## src/rtl/gf_serial_mul.sv

```systemverilog
`default_nettype none
// ============================================================================
// Module   : gf_serial_mul
// Brief    : Digit-serial GF(2^WIDTH) multiplier (Horner, MSB digit first)
//            with valid/ready handshakes and optional multiply-accumulate.
// Revision : 1.0 - initial release
// ============================================================================
module gf_serial_mul #(
    parameter int             WIDTH = 8,
    parameter logic [WIDTH:0] POLY  = 9'h11B,
    parameter int             DIGIT = 1
) (
    input  logic             in_clock,
    input  logic             in_reset,
    input  logic             in_start_valid,
    output logic             out_start_ready,
    input  logic [WIDTH-1:0] in_a,
    input  logic [WIDTH-1:0] in_b,
    input  logic             in_acc_en,
    output logic             out_result_valid,
    input  logic             in_result_ready,
    output logic [WIDTH-1:0] out_result
);

    localparam int STEPS = WIDTH / DIGIT;
    localparam int CW    = $clog2(STEPS + 1);

    generate
        if (WIDTH < 2 || WIDTH > 16) begin : g_bad_width
            $error("gf_serial_mul: WIDTH must be in 2..16");
        end
        if (DIGIT < 1 || (WIDTH % DIGIT) != 0) begin : g_bad_digit
            $error("gf_serial_mul: WIDTH must be a multiple of DIGIT");
        end
        if (POLY[WIDTH] != 1'b1) begin : g_bad_poly
            $error("gf_serial_mul: POLY bit WIDTH must be set");
        end
    endgenerate

    typedef enum logic [1:0] {
        IDLE = 2'd0,
        BUSY = 2'd1,
        DONE = 2'd2
    } state_t;

    state_t          state;
    state_t          state_next;
    logic [CW-1:0]   cnt;
    logic [WIDTH-1:0] acc;
    logic [WIDTH-1:0] acc_next;
    logic [WIDTH-1:0] a_reg;
    logic [WIDTH-1:0] b_reg;
    logic            acc_en_reg;
    logic            accept;
    logic            last_digit;

    assign out_start_ready = !in_reset && ((state == IDLE) || ((state == DONE) && in_result_ready));
    assign accept          = in_start_valid && out_start_ready;
    assign last_digit      = (cnt == CW'(1));

    // One Horner step per bit of the digit: multiply by x, reduce, add a if the bit is set.
    always_comb begin
        acc_next = acc;
        for (int j = DIGIT - 1; j >= 0; j--) begin
            acc_next = {acc_next[WIDTH-2:0], 1'b0}
                     ^ (acc_next[WIDTH-1] ? POLY[WIDTH-1:0] : '0)
                     ^ (b_reg[WIDTH-DIGIT+j] ? a_reg : '0);
        end
    end

    always_comb begin
        state_next = state;
        case (state)
            IDLE: if (accept) state_next = BUSY;
            BUSY: if (last_digit) state_next = DONE;
            DONE: begin
                if (accept)               state_next = BUSY;
                else if (in_result_ready) state_next = IDLE;
            end
            default: state_next = IDLE;
        endcase
    end

    always_ff @(posedge in_clock) begin
        if (in_reset) begin
            state            <= IDLE;
            cnt              <= '0;
            acc              <= '0;
            a_reg            <= '0;
            b_reg            <= '0;
            acc_en_reg       <= 1'b0;
            out_result       <= '0;
            out_result_valid <= 1'b0;
        end else begin
            state <= state_next;
            if (accept) begin
                a_reg            <= in_a;
                b_reg            <= in_b;
                acc_en_reg       <= in_acc_en;
                acc              <= '0;
                cnt              <= CW'(STEPS);
                out_result_valid <= 1'b0;
            end else if (state == BUSY) begin
                acc   <= acc_next;
                b_reg <= b_reg << DIGIT;
                cnt   <= cnt - CW'(1);
                if (last_digit) begin
                    // out_result doubles as the accumulation source for the next MAC.
                    out_result       <= acc_next ^ (acc_en_reg ? out_result : '0);
                    out_result_valid <= 1'b1;
                end
            end else if (state == DONE && in_result_ready) begin
                out_result_valid <= 1'b0;
            end
        end
    end

endmodule
`default_nettype wire

```

## config.mk

```make
export PLATFORM = asap7
export DESIGN_NAME = gf_serial_mul
export DESIGN_NICKNAME = d
export VERILOG_FILES = /design/src/rtl/gf_serial_mul.sv
export SDC_FILE = /design/constraint.sdc
export NUM_CORES = 1
export LEC_CHECK = 0
export BUFFER_PORTS_ARGS = -buffer_cell BUFx4_ASAP7_75t_R
export CORE_UTILIZATION = 60
export CORNER = TC
export CTS_CLUSTER_DIAMETER = 25
export DETAILED_ROUTE_END_ITERATION = 7
export HOLD_SLACK_MARGIN = 6.0
export PLACE_DENSITY = 0.86
export SLEW_MARGIN = 20
export SYNTH_ARGS = -nofsm -noshare
export SYNTH_HDL_FRONTEND = slang
export SYNTH_SLANG_ARGS = --single-unit
```

## constraint.sdc

```tcl
# times in ps, capacitances in fF
create_clock -name in_clock -period 440 [get_ports in_clock]
set_input_delay 110 -clock in_clock [delete_from_list [all_inputs] [get_ports in_clock]]
set_output_delay 110 -clock in_clock [all_outputs]
set_load 2 [all_outputs]
```

==> results.toml, run 1 <==
[setup_path]
cp_max_fo = 22
critPathArrivalTime_ps = 237
crit_type = "in -> out"
start_kind = "input port"
path_cells = "BUFx4 > INVx1 > OA211x2 > BUFx4"
slowest_stage = "BUFx4"
worstPathBufferInverterCount = 3
worstPathRequired_ps = 330
rr_worst_depth = 4
crit_path_end_kind = "output pin"
crit_family = "buffers and inverters"
cp_common_cell = "BUFx4"
path_depth = 4
max_stage_delay_ps = 41

[cells_and_area]
final_layout_size_suffix_gt1_share_pct = 36.6
antenna_cells = 0
stdcell_area_sq_um = 34.3
area_delta_synth_final_pct = 12.9
final_util_pct = 69.0
nets = 277
fill_cells = 271
seq_area_sq_um = 11.7
multi_input_area_sq_um = 16.0

[timing]
finalSetupTns_ps = 0
slew-limit-headroom_pct = 50.8
fin_ws_ps = 92.6
setup_viol = 0
clock.fmax_ghz = 2.88
period_share_pct = 79.0
rsz0062_at_grt = "no"
clock_skew_ps = 6.65
worst_slew_pin_slew_ps = 158
finalHoldViolCount = 0
period_needed_ps = 347
finalMaxSlewViolations = 0

[floorplanning]
dieArea_sq_um = 83.0
io_pins = 31
chipHeight_um = 9.11
rows = 26
initial_core_util_pct = 61.1
die_width_um = 9.11
core_area_sq_um = 49.7

[power_and_ir_drop]
p_per_area_nw_per_um2 = 6610
switching_share_pct = 30.5
p_leak_uw = 0.0321
power_frac_comb_pct = 21.6
p_int_uw = 157
p_switching_uw = 69.1
finalPower_uw = 226
irDropWorstVdd_mv = 1.51
p_seq_share_pct = 55.5
clock_power_share_pct = 22.9

[global_route]
grt.total_usage_pct = 7.45
grt_max_degree = 26
grt_pass1_vias = 1801
m2_usage_pct = 17.0
top_usage_layer = "M2"
grt_pass1_wl_um = 769
globalRoutem3Util_pct = 13.6
grt_use_m4_pct = 3.29
grt_overflow = 0

[route]
postRouteAntennaNets = 0
drtIter0Drc = 55
wl_m3_um = 211
vias = 1971
wire_per_inst_um = 1.48
m4_length_um = 39
drcViolationCount = 0
firstDrtPassIters = 4
wirelength_um = 457
via_per_inst = 6.38
wl_m2_um = 187

[cts]
cts-root-buf = "BUFx2"
clock_path_buffers = 2
ctsHtreeMaxLevel = 2
postCtsSetupRepairBufs = 0
clk_latency_ps = 56
numClockSinks = 40
cts_buffers = 5
postCtsHoldBufs = 0
post_cts_resized = 0
clk_pin_slew_ps = 42
cts_tree = "built"

[yosys]
ys.flop_type = "DFFHQNx1"
synth.top_cell.area_share_pct = 38.4
synth_commonest_cells = "40 x DFFHQNx1, 30 x INVx1, 18 x OR3x1"
post-synth-top-count-cell = "DFFHQNx1"
synth_warnings = 1
async_flop_share_pct = 0
synthTopCellsByArea = "DFFHQNx1 38%, XNOR2x2 6.3%, OR3x1 5.2%, AND2x2 4.6%, AO21x1 4.6%"
syn_avg_cell_area_sq_um = 0.131
synthCells = 232
ys_seq_elements = 40
synth.distinct_cells = 28
synth_area_leader_cell = "DFFHQNx1"
syn_nets = 253
yosysSeqAreaShare_pct = 38.4
netlist_area_sq_um = 30.4

[placement]
dp_hpwl_um = 319
port-buffer-count = 30
placed_cell_area_sq_um = 33.7
preCtsSetupSlack_ps = 93.7
place.gp.congestion = 0.494

[min_path]
min_path_cells = 2
hold_path.class = "reg -> reg"

[status]
status = "completed"

[flow_run]
cap_violations = 0
==> metrics by stage <==
| step | instances | hold slack (ps) |
|---|---|---|
| 4_1_cts | 309 | 64.6 |
| 3_3_place_gp | 301 | 65.1 |
| 3_5_place_dp | 301 | 65.1 |
| 6_report | 309 | 64.5 |
| 5_1_grt | 309 | 67.5 |
| 2_1_floorplan | 232 | 63.5 |
==> routing by layer <==
metal	part of all wire (%)	vias to the layer above
M7	0	-
M1	-	829
M5	3.9	0
M4	8.5	28
M3	46	80
M6	0	0
M2	41	1034
==> power by group through the flow <==
stage	Clock [uW]	Combinational [uW]	Sequential (uW)
global route	55.8	51.3	126
floorplan	0	44.6	128
CTS	52.6	49.0	126
finish	51.8	48.9	126
global placement	0	48.4	130
detailed placement	0	48.7	131
==> path summary, 6_finish.rpt <==
path	start	end	slack, ps
max reg2reg	state[1]$_SDFFE_PP0P_	b_reg[7]$_SDFFE_PP0P_	165
min reg2reg	b_reg[0]$_SDFFE_PP0P_	b_reg[0]$_SDFFE_PP0P_	64
max	in_reset	out_start_ready	93
min	b_reg[0]$_SDFFE_PP0P_	b_reg[0]$_SDFFE_PP0P_	64
==> kinds of logic (layout without fill, tap and decap cells) <==
family                 Yosys count  in the layout  synth area share (%)
buffers and inverters           45             70                  8.93
AO/OA/AOI/OAI                   67             67                  25.3
XOR/XNOR                        12             12                  6.34
AND/OR/NAND/NOR                 68             68                  21.0
flip-flops                      40             40                  38.4
==> worst min-delay path: cells and delay by family (launching register included) <==
| family | cells | cell delay (ps) |
|---|---|---|
| simple gates | 1 | 19 |
| compound gates | 1 | 9 |
| flops | 1 | 57 |
==> cell type report <==
cell class / instances / share of cell area (%)
inverter: 31 / 4.00
clock buffer: 5 / 1.06
multi-input combinational: 147 / 46.6
clock inverter: 3 / 0.638
sequential: 40 / 34.0
tap: 52 / 4.43
timing repair buffer: 31 / 9.19
==> layout by cell type, fill, tap and decap left out, types with 8 or more instances in the layout <==
cell type,instances
XNOR2x2,12
AO21x1,16
BUFx4,30
AOI21x1,8
AND2x2,16
OA211x2,9
OAI21x1,8
AO32x1,8
DFFHQNx1,40
NAND2x1,10
NOR2x1,13
OR3x1,18
OA21x2,9
INVx1,30
Note: power is estimated with default switching activity, not from simulation.
==> run 2, diff against run 1 <==
--- a/config.mk
+++ b/config.mk
@@ -5,13 +5,14 @@
 export SDC_FILE = /design/constraint.sdc
 export NUM_CORES = 1
 export LEC_CHECK = 0
+export ABC_AREA = 1
 export BUFFER_PORTS_ARGS = -buffer_cell BUFx4_ASAP7_75t_R
-export CORE_UTILIZATION = 60
+export CORE_UTILIZATION = 53
 export CORNER = TC
 export CTS_CLUSTER_DIAMETER = 25
 export DETAILED_ROUTE_END_ITERATION = 7
 export HOLD_SLACK_MARGIN = 6.0
-export PLACE_DENSITY = 0.86
+export PLACE_DENSITY = 0.8
 export SLEW_MARGIN = 20
 export SYNTH_ARGS = -nofsm -noshare
 export SYNTH_HDL_FRONTEND = slang
==> constraint.sdc (replaced) <==
# times in ps, capacitances in fF
create_clock -name in_clock -period 290 [get_ports in_clock]
set_input_delay 72.5 -clock in_clock [delete_from_list [all_inputs] [get_ports in_clock]]
set_output_delay 72.5 -clock in_clock [all_outputs]
set_load 2 [all_outputs]
==> run 2 against run 1 <==
Net effect:
- final cell count up 12%
- critical path type is now reg -> out
- non-clock buffer count is 7 higher
- combinational power up 69%
- die area up 18%
- first-iteration DRC count decreased by 49%
- via count up 2.8%
- clock-buffer cell count is 2 higher
- global-route usage shrank 0.70 points
- largest cell class unchanged
- routed wire length up 9.6%
- flip-flop and latch count stayed put
==> results.toml, run 2 <==
[route]
wirelength_um = 501
drcViolationCount = 0
firstDrtPassIters = 4
vias = 2027
drtIter0Drc = 28
postRouteAntennaNets = 0
via_per_inst = 5.88
wire_per_inst_um = 1.45

[timing]
clock.fmax_ghz = 3.57
finalHoldViolCount = 0
finalMaxSlewViolations = 0
setup_viol = 0
clock_skew_ps = 4.66
period_needed_ps = 280
worst_slew_pin_slew_ps = 99.5
fin_ws_ps = 9.60
finalSetupTns_ps = 0
slew-limit-headroom_pct = 68.9
hold_ws_ps = 38.1
period_share_pct = 96.7
rsz0062_at_grt = "no"

[yosys]
async_flop_share_pct = 0
syn_avg_cell_area_sq_um = 0.131
synthTopCellsByArea = "DFFHQNx1 35%, NOR2x1 11%, NAND2x1 5.3%, AOI21x1 5.3%, OAI21x1 5.3%"
yosysSeqAreaShare_pct = 35.3
syn_nets = 274
synth_area_leader_cell = "DFFHQNx1"
synth.distinct_cells = 27
netlist_area_sq_um = 33.0
synth_warnings = 1
synth.top_cell.area_share_pct = 35.3
synth_commonest_cells = "41 x NOR2x1, 40 x DFFHQNx1, 39 x INVx1"
ys.flop_type = "DFFHQNx1"
synthCells = 253
post-synth-top-count-cell = "NOR2x1"
ys_seq_elements = 40

[cts]
numClockSinks = 40
cts_tree = "built"
ctsHtreeMaxLevel = 2
clk_pin_slew_ps = 35
postCtsHoldBufs = 0
clock_path_buffers = 2
clk_latency_ps = 53
cts-root-buf = "BUFx2"
cts_buffers = 5

[setup_path]
path_cells = "INVx2 > NAND2x2 > AND2x4 > BUFx4"
r2r-start = "state[1]$_SDFFE_PP0P_"
crit_end = "out_start_ready"
slowest_stage = "DFFHQNx1"
cp_max_fo = 4
path_depth = 4
rr_worst_depth = 7
worstPathRequired_ps = 218
worstSetupStartpoint = "state[1]$_SDFFE_PP0P_"
max_stage_delay_ps = 63
crit_type = "reg -> out"
crit_path_end_kind = "output pin"
crit_family = "flip-flops"
worstPathBufferInverterCount = 2
r2r-end = "cnt[3]$_SDFFE_PP0P_"
start_kind = "flop"
critPathArrivalTime_ps = 208
ff2ff_setup_slack_ps = 47

[placement]
preCtsSetupSlack_ps = 42.1
port-buffer-count = 30
place.gp.congestion = 0.547
dp_hpwl_um = 390

[cells_and_area]
final_layout_size_suffix_gt1_share_pct = 31.8
antenna_cells = 0
final_cell_mix = "41 x NOR2x1, 40 x DFFHQNx1, 39 x INVx1"
area_delta_synth_final_pct = 15.7
nets = 310
final_common_cell = "NOR2x1"

[global_route]
grt_pass1_vias = 2062
grt_overflow = 0
grt_pass1_wl_um = 868
grt_max_degree = 17
grt.total_usage_pct = 6.75

[power_and_ir_drop]
p_leak_uw = 0.0339
p_per_area_nw_per_um2 = 9170
irDropWorstVdd_mv = 2.43

[floorplanning]
dieArea_sq_um = 97.9
rows = 28
chipHeight_um = 9.89
die_width_um = 9.89
core_area_sq_um = 59.2
io_pins = 31
initial_core_util_pct = 55.8

[min_path]
hold_path.class = "in -> reg"

[status]
status = "completed"

[flow_run]
cap_violations = 0
-- run 2: logic make-up after synthesis --
kind of cell / synth area share [%]
simple gates: 26.0
compound gates: 24.2
buf+inv: 8.61
flops: 35.3
xor+xnor: 5.83
-- run 2: power by group --
group	internal [uW]	total, uW	switching, uW	leakage, uW
clock network	30.1	80.9	50.7	0.000614
registers	177	187	9.75	0.00888
logic	35.5	82.4	46.8	0.0244
-- run 2: metal layers --
| layer | wire [um] | GRT usage, % | part of all wire (%) |
|---|---|---|---|
| M2 | 211 | 14.9 | 42 |
| M3 | 242 | 13.5 | 48 |
| M4 | 31 | 2.07 | 6.2 |
| M5 | 16 | 2.50 | 3.2 |
| M6 | 0 | 0 | 0 |
| M7 | 0 | 0 | 0 |
-- run 2: worst min-delay path by stage --
stage	from	to	cells after the start	slack (ps)
5_1_grt	in_a[4]	a_reg[4]$_SDFFE_PP0P_	3	35
3_5_place_dp	a_reg[7]$_SDFFE_PP0P_	a_reg[7]$_SDFFE_PP0P_	1	53
3_3_place_gp	a_reg[7]$_SDFFE_PP0P_	a_reg[7]$_SDFFE_PP0P_	1	52
6_report	in_reset	out_result[0]$_SDFFE_PP0P_	2	38
2_1_floorplan	a_reg[7]$_SDFFE_PP0P_	a_reg[7]$_SDFFE_PP0P_	1	50
4_1_cts	in_reset	out_result[5]$_SDFFE_PP0P_	2	37
-- run 2: cell type report --
class,instances,area (sq um)
Inverter,42,1.91
Timing Repair Buffer,38,3.82
Fill cell,309,21.0
Clock buffer,7,0.598
Sequential cell,40,11.7
Tap cell,56,1.63
Multi-Input combinational cell,162,18.6
-- run 2: metrics by stage --
stage               area, sq um  total power (uW)  instances  utilization (%)
floorplan                  33.0               260        253                -
global placement           37.3               274        335             63.0
detailed placement         37.3               274        335             63.0
CTS                        38.1               351        344             64.3
global route               38.2               361        345             64.5
finish                     38.2               350        345             64.5
-- run 2: what timing repair did --
item / 4_1_cts / 5_1_grt
setup buffers: 2 / 1
endpoints found under the setup margin: 1 / 1
resized for setup: 0 / 1
==> run 3, diff against run 2 <==
--- a/config.mk
+++ b/config.mk
@@ -12,7 +12,7 @@
 export CTS_CLUSTER_DIAMETER = 25
 export DETAILED_ROUTE_END_ITERATION = 7
 export HOLD_SLACK_MARGIN = 6.0
-export PLACE_DENSITY = 0.8
+export PLACE_DENSITY = 0.85
 export SLEW_MARGIN = 20
 export SYNTH_ARGS = -nofsm -noshare
 export SYNTH_HDL_FRONTEND = slang
==> run 3 against run 2 <==
Net effect:
- die area is the same
- core utilization grew 0.34 points
- sequential power is essentially flat
- sequential share of layout area shrank 0.16 points
- setup slack gained 0.55 ps
- clock power grew 12%
- critical path depth is the same
- flip-flop and latch count is the same
- non-clock buffer count grew 1
- combinational power grew 1%
- highest routed layer unchanged
==> results.toml, run 3 (synthesis results as in run 2) <==
[timing]
finalSetupTns_ps = 0
period_needed_ps = 280
setup_viol = 0
slew-limit-headroom_pct = 69.4
finalMaxSlewViolations = 0
hold_ws_ps = 35.9
finalHoldViolCount = 0
clock_skew_ps = 6.07
worst_slew_pin_slew_ps = 97.8
rsz0062_at_grt = "no"
period_share_pct = 96.5
clock.fmax_ghz = 3.57

[cts]
clk_latency_ps = 54
clk_pin_slew_ps = 38
ctsHtreeMaxLevel = 2
clock_path_buffers = 2
cts_buffers = 5
numClockSinks = 40
cts-root-buf = "BUFx2"
cts_tree = "built"

[cells_and_area]
area_delta_synth_final_pct = 16.3
final_layout_size_suffix_gt1_share_pct = 32.3
final_cell_mix = "41 x NOR2x1, 40 x DFFHQNx1, 39 x INVx1"
nets = 311
final_common_cell = "NOR2x1"
antenna_cells = 0

[min_path]
hold_path.class = "in -> reg"
worstHoldStart = "in_reset"
min_path_cells = 2
min_to = "out_result[0]$_SDFFE_PP0P_"

[setup_path]
path_cells = "INVx2 > NOR2x2 > AND2x4 > BUFx4"
max_stage_delay_ps = 64
worstPathBufferInverterCount = 2
cp_max_fo = 4
crit_family = "flip-flops"
crit_path_end_kind = "output pin"
r2r-end = "out_result[1]$_SDFFE_PP0P_"
start_kind = "flop"
r2r-start = "state[1]$_SDFFE_PP0P_"
rr_worst_depth = 7
worstPathRequired_ps = 218
slowest_stage = "DFFHQNx1"
critPathArrivalTime_ps = 207
crit_type = "reg -> out"
ff2ff_setup_slack_ps = 40

[route]
drtIter0Drc = 16
postRouteAntennaNets = 0
wire_per_inst_um = 1.44
via_per_inst = 5.84
firstDrtPassIters = 2
drcViolationCount = 0
wirelength_um = 498
vias = 2027

[global_route]
grt_max_degree = 17
grt.total_usage_pct = 6.62
grt_pass1_wl_um = 851
grt_pass1_vias = 2014
grt_overflow = 0

[power_and_ir_drop]
p_per_area_nw_per_um2 = 9400
finalPower_uw = 361
irDropWorstVdd_mv = 2.19
p_leak_uw = 0.0342

[flow_run]
cap_violations = 0

[floorplanning]
dieArea_sq_um = 97.9
initial_core_util_pct = 55.8
core_area_sq_um = 59.2
chipHeight_um = 9.89
io_pins = 31
die_width_um = 9.89
rows = 28

[placement]
place.gp.congestion = 0.540
port-buffer-count = 30
dp_hpwl_um = 381

[status]
status = "completed"
-- run 3: cell types whose count changed in the layout (fill, tap and decap cells not counted) --
cell / change
INVx3: +1
BUFx10: +1
BUFx2: +1
BUFx4f: -2
BUFx3: +1
-- run 3: area by class of cell --
type                       instances  area, sq um
fill                             321         20.8
multi-input combinational        162         18.6
sequential                        40         11.7
timing repair buffer              39         3.91
inverter                          42         1.91
tap                               56         1.63
clock buffer                       7        0.642
clock inverter                     1       0.0729
-- run 3: worst max-delay path by stage --
stage,start,end,slack (ps),cells past startpoint
floorplan,in_reset,state[1]$_SDFFE_PP0P_,58,7
detailed placement,in_reset,acc[2]$_SDFFE_PP0P_,26,6
global placement,in_reset,acc[5]$_SDFFE_PP0P_,29,6
global route,state[0]$_SDFFE_PP0P_,out_start_ready,1,4
finish,state[0]$_SDFFE_PP0P_,out_start_ready,10,4
CTS,state[1]$_SDFFE_PP0P_,out_start_ready,0.6,4
-- run 3: routing by layer --
metal | global-route usage, % | wire length (um) | part of all wire, % | vias to the layer above
M3 | 12.3 | 229 | 46 | 85
M5 | 2.45 | 18 | 3.6 | 0
M7 | 0 | 0 | 0 | -
M6 | 0 | 0 | 0 | 0
M4 | 2.03 | 34 | 6.8 | 18
M1 | - | - | - | 871
M2 | 15.6 | 216 | 43 | 1053
-- run 3: timing repair --
action / CTS / global route
endpoints found under the setup margin: 1 / 1
setup buffers: 2 / 3
hold buffers: 0 / 0
endpoints found under the hold margin: 0 / 0
resized for setup: 0 / 1
-- run 3: power breakdown --
part | internal, uW | switching [uW]
clock network | 36.8 | 53.8
registers | 177 | 9.79
logic | 36.4 | 47.1
total | 250 | 111
-- run 3: worst register-to-register path: stages, from the launching register on --
cell and delay, ps:
DFFHQNx1 64, INVx2 21, BUFx3 24, NOR2x2 27, NAND3x2 43, OAI21x1 23
AND2x2 26, NOR2x1 11
-- run 3: through the flow --
| step | setup slack, ps | utilization (%) | std cells | instance area (sq um) |
|---|---|---|---|---|
| floorplan | 58.0 | - | 253 | 33.0 |
| global placement | 29.2 | 62.8 | 334 | 37.2 |
| detailed placement | 26.3 | 62.8 | 334 | 37.2 |
| CTS | 0.593 | 64.3 | 344 | 38.1 |
| global route | 1.39 | 64.9 | 347 | 38.4 |
| finish | 10.1 | 64.9 | 347 | 38.4 |
